### config.mk
export PLATFORM = ihp-sg13g2
export DESIGN_NAME = csr_trap_ctrl
export DESIGN_NICKNAME = d
export VERILOG_FILES = /design/src/rtl/csr_trap_ctrl.sv
export SDC_FILE = /design/constraint.sdc
export NUM_CORES = 1
export LEC_CHECK = 0
export ABC_AREA = 0
export BUFFER_PORTS_ARGS = -buffer_cell sg13g2_buf_4
export CAP_MARGIN = 20
export CORE_ASPECT_RATIO = 0.75
export CORE_MARGIN = 35
export CORE_UTILIZATION = 45
export CTS_CLUSTER_DIAMETER = 100
export DETAILED_ROUTE_END_ITERATION = 12
export HOLD_SLACK_MARGIN = 0.03
export PLACE_DENSITY_LB_ADDON = 0.08
export SLEW_MARGIN = 20
export SYNTH_ARGS = -nofsm -noshare
export SYNTH_HDL_FRONTEND = slang
export SYNTH_SLANG_ARGS = --single-unit
### constraint.sdc
create_clock -name clk_i -period 2.46 [get_ports clk_i]
set_clock_uncertainty 0.1 [all_clocks]
set_input_delay 0.369 -clock clk_i [delete_from_list [all_inputs] [get_ports clk_i]]
set_output_delay 0.369 -clock clk_i [all_outputs]
set_load 0.02 [all_outputs]
### src/rtl/csr_trap_ctrl.sv
// CSR access, trap entry and MRET sequencer in front of a single-port CSR register file.
// One request is serviced at a time; trap outranks MRET, which outranks ordinary CSR instructions.
module csr_trap_ctrl #(
    parameter logic [63:0] MTVEC_BASE = 64'h0
) (
    input  logic        clk_i,
    input  logic        rst_i,
    input  logic        csr_req_i,
    input  logic [1:0]  csr_op_i,
    input  logic [11:0] csr_addr_i,
    input  logic [63:0] csr_wdata_i,
    output logic        csr_gnt_o,
    output logic        csr_done_o,
    output logic [63:0] csr_rdata_o,
    input  logic        trap_req_i,
    input  logic [63:0] trap_cause_i,
    input  logic [63:0] trap_pc_i,
    input  logic        mret_req_i,
    output logic        trap_ack_o,
    output logic        mret_ack_o,
    output logic        redirect_o,
    output logic [63:0] redirect_pc_o,
    output logic [11:0] reg_addr_o,
    output logic [63:0] reg_wdata_o,
    output logic        reg_we_o,
    output logic [1:0]  reg_type_o,
    input  logic [63:0] reg_rdata_i,
    output logic        busy_o
);

    localparam logic [11:0] ADDR_MSTATUS = 12'h300;
    localparam logic [11:0] ADDR_MEPC    = 12'h341;
    localparam logic [11:0] ADDR_MCAUSE  = 12'h342;

    localparam logic [1:0] TYPE_SWAP = 2'b00;
    localparam logic [1:0] TYPE_EPC  = 2'b11;
    localparam logic [1:0] OP_READ   = 2'b11;

    typedef enum logic [3:0] {
        IDLE,
        CSR_RSP,
        T_EPC,
        T_CAUSE,
        T_SRD,
        T_SWR,
        T_DONE,
        M_EPC,
        M_SRD,
        M_SWR,
        M_DONE
    } state_t;

    state_t      r_state;
    state_t      w_next;
    logic [63:0] r_rdata;
    logic [63:0] r_epc;

    logic        w_idle;
    logic        w_take_trap;
    logic        w_take_mret;
    logic        w_grant;
    logic        w_csr_we;
    logic [63:0] w_trap_mstatus;
    logic [63:0] w_mret_mstatus;

    // IDLE decisions are masked while reset is held so no grant leaks out during reset.
    assign w_idle      = (r_state == IDLE) && rst_i;
    assign w_take_trap = w_idle && trap_req_i;
    assign w_take_mret = w_idle && !trap_req_i && mret_req_i;
    assign w_grant     = w_idle && csr_req_i && !trap_req_i && !mret_req_i;

    // Set/clear with a zero mask and plain reads leave the CSR untouched.
    assign w_csr_we = !((csr_op_i == OP_READ) ||
                        ((csr_op_i != TYPE_SWAP) && (csr_wdata_i == 64'h0)));

    assign csr_gnt_o = w_grant;
    assign busy_o    = (r_state != IDLE);

    always_comb begin
        w_trap_mstatus        = reg_rdata_i;
        w_trap_mstatus[7]     = reg_rdata_i[3];
        w_trap_mstatus[3]     = 1'b0;
        w_trap_mstatus[12:11] = 2'b11;

        w_mret_mstatus        = reg_rdata_i;
        w_mret_mstatus[3]     = reg_rdata_i[7];
        w_mret_mstatus[7]     = 1'b1;
        w_mret_mstatus[12:11] = 2'b00;
    end

    always_comb begin
        w_next = r_state;
        case (r_state)
            IDLE: begin
                if (w_take_trap) begin
                    w_next = T_EPC;
                end else if (w_take_mret) begin
                    w_next = M_EPC;
                end else if (w_grant) begin
                    w_next = CSR_RSP;
                end
            end
            CSR_RSP: w_next = IDLE;
            T_EPC:   w_next = T_CAUSE;
            T_CAUSE: w_next = T_SRD;
            T_SRD:   w_next = T_SWR;
            T_SWR:   w_next = T_DONE;
            T_DONE:  w_next = IDLE;
            M_EPC:   w_next = M_SRD;
            M_SRD:   w_next = M_SWR;
            M_SWR:   w_next = M_DONE;
            M_DONE:  w_next = IDLE;
            default: w_next = IDLE;
        endcase
    end

    // Register-file port and completion pulses; read data always arrives one cycle after its address.
    always_comb begin
        csr_done_o    = 1'b0;
        csr_rdata_o   = r_rdata;
        trap_ack_o    = 1'b0;
        mret_ack_o    = 1'b0;
        redirect_o    = 1'b0;
        redirect_pc_o = 64'h0;
        reg_addr_o    = 12'h0;
        reg_wdata_o   = 64'h0;
        reg_we_o      = 1'b0;
        reg_type_o    = TYPE_SWAP;
        case (r_state)
            IDLE: begin
                if (w_grant) begin
                    reg_addr_o  = csr_addr_i;
                    reg_wdata_o = csr_wdata_i;
                    reg_type_o  = csr_op_i;
                    reg_we_o    = w_csr_we;
                end
            end
            CSR_RSP: begin
                csr_done_o  = 1'b1;
                csr_rdata_o = reg_rdata_i;
            end
            T_EPC: begin
                reg_addr_o  = ADDR_MEPC;
                reg_wdata_o = trap_pc_i & ~64'h3;
                reg_type_o  = TYPE_EPC;
                reg_we_o    = 1'b1;
            end
            T_CAUSE: begin
                reg_addr_o  = ADDR_MCAUSE;
                reg_wdata_o = trap_cause_i;
                reg_we_o    = 1'b1;
            end
            T_SRD: begin
                reg_addr_o = ADDR_MSTATUS;
            end
            T_SWR: begin
                reg_addr_o  = ADDR_MSTATUS;
                reg_wdata_o = w_trap_mstatus;
                reg_we_o    = 1'b1;
            end
            T_DONE: begin
                trap_ack_o    = 1'b1;
                redirect_o    = 1'b1;
                redirect_pc_o = MTVEC_BASE;
            end
            M_EPC: begin
                reg_addr_o = ADDR_MEPC;
            end
            M_SRD: begin
                reg_addr_o = ADDR_MSTATUS;
            end
            M_SWR: begin
                reg_addr_o  = ADDR_MSTATUS;
                reg_wdata_o = w_mret_mstatus;
                reg_we_o    = 1'b1;
            end
            M_DONE: begin
                mret_ack_o    = 1'b1;
                redirect_o    = 1'b1;
                redirect_pc_o = r_epc & ~64'h3;
            end
            default: begin
                reg_we_o = 1'b0;
            end
        endcase
    end

    // The returned CSR value is held until the next completion; mepc is captured mid-MRET.
    always_ff @(posedge clk_i or negedge rst_i) begin
        if (!rst_i) begin
            r_state <= IDLE;
            r_rdata <= 64'h0;
            r_epc   <= 64'h0;
        end else begin
            r_state <= w_next;
            if (r_state == CSR_RSP) begin
                r_rdata <= reg_rdata_i;
            end
            if (r_state == M_SRD) begin
                r_epc <= reg_rdata_i;
            end
        end
    end

endmodule
==> results.toml <==
[floorplan]
die_h_um = 218
die_w_um = 267
core-area_mm2 = 0.0283
start_util_pct = 46.3
rows = 38
io_pins = 488
dieArea_mm2 = 0.0582
well_tap_count = 0

[cts]
cts_sinks = 130
clk_pin_slew_ns = 0.02
cts_made_buffers = 49
post-cts-setup-buffer-count = 0
cts_hold_buf = 0
cts_max_level = 5
insertion_delay_ns = 0.37
root_buffer = "buf_8"
cts_resized = 0
cts_tree = "built"
clock_path_buffers = 3

[drt]
ant_nets = 0
wl_metal2_mm = 28.0
first_pass_iters = 5
wl_metal4_um = 999
drc = 0
wl_per_cell_um = 41.8
viasPerCell = 5.89
wl_metal3_mm = 25.3
num_vias = 7656
drt_iter0_drc = 462
totalWireLength_mm = 54.2

[logic_synthesis]
post-synth-top-area-cell = "dfrbpq_1"
ys_types = 34
netlist_area_mm2 = 0.0131
yosys-top-cells-count = "nand2_1, dfrbpq_1, mux2_1, and2_1"
synth_top_area_share_pct = 48.6
netlist_top_cells_area = "dfrbpq_1, mux2_1, nand2_1, a22oi_1, and2_1"
synth-seq-cells = 130
synth.most_common_cell = "nand2_1"
ys_seq_area_share_pct = 48.6
yosys_warnings = 1
syn_area_per_cell_um2 = 18.1
ys.flop_type = "dfrbpq_1"
syn_inst = 724

[setup_path]
r2r_slack_ns = 0.80
timing.rr.end = "r_epc[16]"
required_ns = 1.99
worst_ep_arrival_time_ns = 1.85
crit_type = "reg2out"
rr_worst_depth = 6
start_kind = "flip-flop"
worstReg2RegStart = "r_state[3]"
crit_path_end_kind = "output pin"
cp_max_fo = 8

[power]
p_leak_nw = 648
cellPowerDensity_mw_per_mm2 = 569
p_total_mw = 12.3
ir_worst_vdd_uv = 16900

[sta]
rsz0062_at_grt = "false"
worst_pin_slew_ns = 0.465
final-hold-violation-count = 0
finalCritPeriodShare_pct = 94.4
final_max_slew_viol_count = 0
slew_headroom_pct = 81.4
min_period_ns = 2.32
hold_ws_ns = 0.0956
setup_violations = 0
worst_slack_ns = 0.138
drv_fanout = 1
fmax_mhz = 431
tns_ns = 0

[cells_and_area]
fillCellCount = 1195
register_area_mm2 = 0.00637
multi_input_area_mm2 = 0.00595
instances_no_fill = 1299
antenna_cells = 0
drive_gt1_share_pct = 42.6
fin_util_pct = 76.6
area_delta_synth_final_pct = 65.3
final_net_count = 1574
fin_area_mm2 = 0.0217

[place]
gp_congestion = 0.646
hpwl_mm = 47.5
placed_cell_area_mm2 = 0.0201
pre_cts_ws_ns = 0.402
post-place-cells = 1248
numPortBuffers = 483

[global_routing]
grt_max_degree = 17
grt_pass1_wl_mm = 73.3
grt_pass1_vias = 7954
antenna_found_initial = 0
grt.total_usage_pct = 11.8
overflow = 0

[worst_hold_path]
worstHoldPathType = "in2async"

[status]
violations = "max-fanout violations"
status = "complete, but fails checks"

[job]
maxCapViolations = 0
per-layer routing:
| layer | up-vias | GRT usage, % | share of wire (%) |
|---|---|---|---|
| Metal1 | 3817 | - | - |
| Metal2 | 3702 | 27.4 | 52 |
| Metal3 | 137 | 20.0 | 47 |
| Metal4 | 0 | 0.413 | 1.8 |
| Metal5 | - | 0 | 0 |
critical path, cell delays in order, from the launching register on:
cell	delay (ns)
dfrbpq_1	0.24
or4_1	0.28
nor4_2	0.16
buf_4	0.16
buf_1	0.17
buf_1	0.20
nand2_1	0.09
o21ai_1	0.05
buf_4	0.14
power breakdown:
group / switching [mW] / internal (mW)
Clock: 0.785 / 1.93
Sequential: 0.273 / 4.33
Combinational: 2.51 / 2.50
Total: 3.57 / 8.75
layout make-up:
type	instances	area share, %
clock buffer	49	6.95
clock inverter	2	0.0503
inverter	4	0.101
multi-input combinational	529	27.5
sequential	130	29.4
tie	2	0.0670
timing repair buffer	583	35.9
placed cells by master, fill, tap and decap left out, types with 2 or more instances in the layout:
master / n
buf_4: 486
nand2_1: 132
dfrbpq_1: 130
mux2_1: 128
buf_1: 85
and2_1: 70
nand3_1: 63
a22oi_1: 63
buf_8: 33
nor4_1: 17
buf_16: 16
buf_2: 12
a21o_1: 8
o21ai_1: 8
nor2_1: 7
inv_1: 6
or2_1: 6
nand4_1: 5
nand2b_1: 4
nor2_2: 2
nor3_1: 2
a21oi_1: 2
a221oi_1: 2
tielo: 2
how the worst max path moves through the flow:
stage	slack (ns)	end	start	depth (start not counted)
2_1_floorplan	0.88	reg_we_o	r_state[1]	7
3_3_place_gp	0.46	reg_we_o	csr_wdata_i[33]	7
3_5_place_dp	0.40	reg_we_o	csr_wdata_i[33]	7
4_1_cts	0.08	reg_wdata_o[15]	r_state[0]	8
5_1_grt	0.0005	reg_wdata_o[15]	r_state[0]	7
6_report	0.14	reg_addr_o[0]	r_state[3]	8
flip-flops by register name (all words and copies together), names as in the netlist:
| name | cells |
|---|---|
| r_rdata | 64 |
| r_epc | 62 |
| r_state | 4 |
cell families (layout without fill, tap and decap cells):
group / after synthesis / after routing / share of synthesized area (%)
AO/OA/AOI/OAI: 84 / 84 / 7.02
other: 1 / 2 / 0.0554
buffers and inverters: 64 / 638 / 5.91
multiplexers: 128 / 128 / 17.7
AND/OR/NAND/NOR: 316 / 316 / 20.6
XOR/XNOR: 1 / 1 / 0.111
flip-flops: 130 / 130 / 48.6
(Power assumes the default switching activity.)
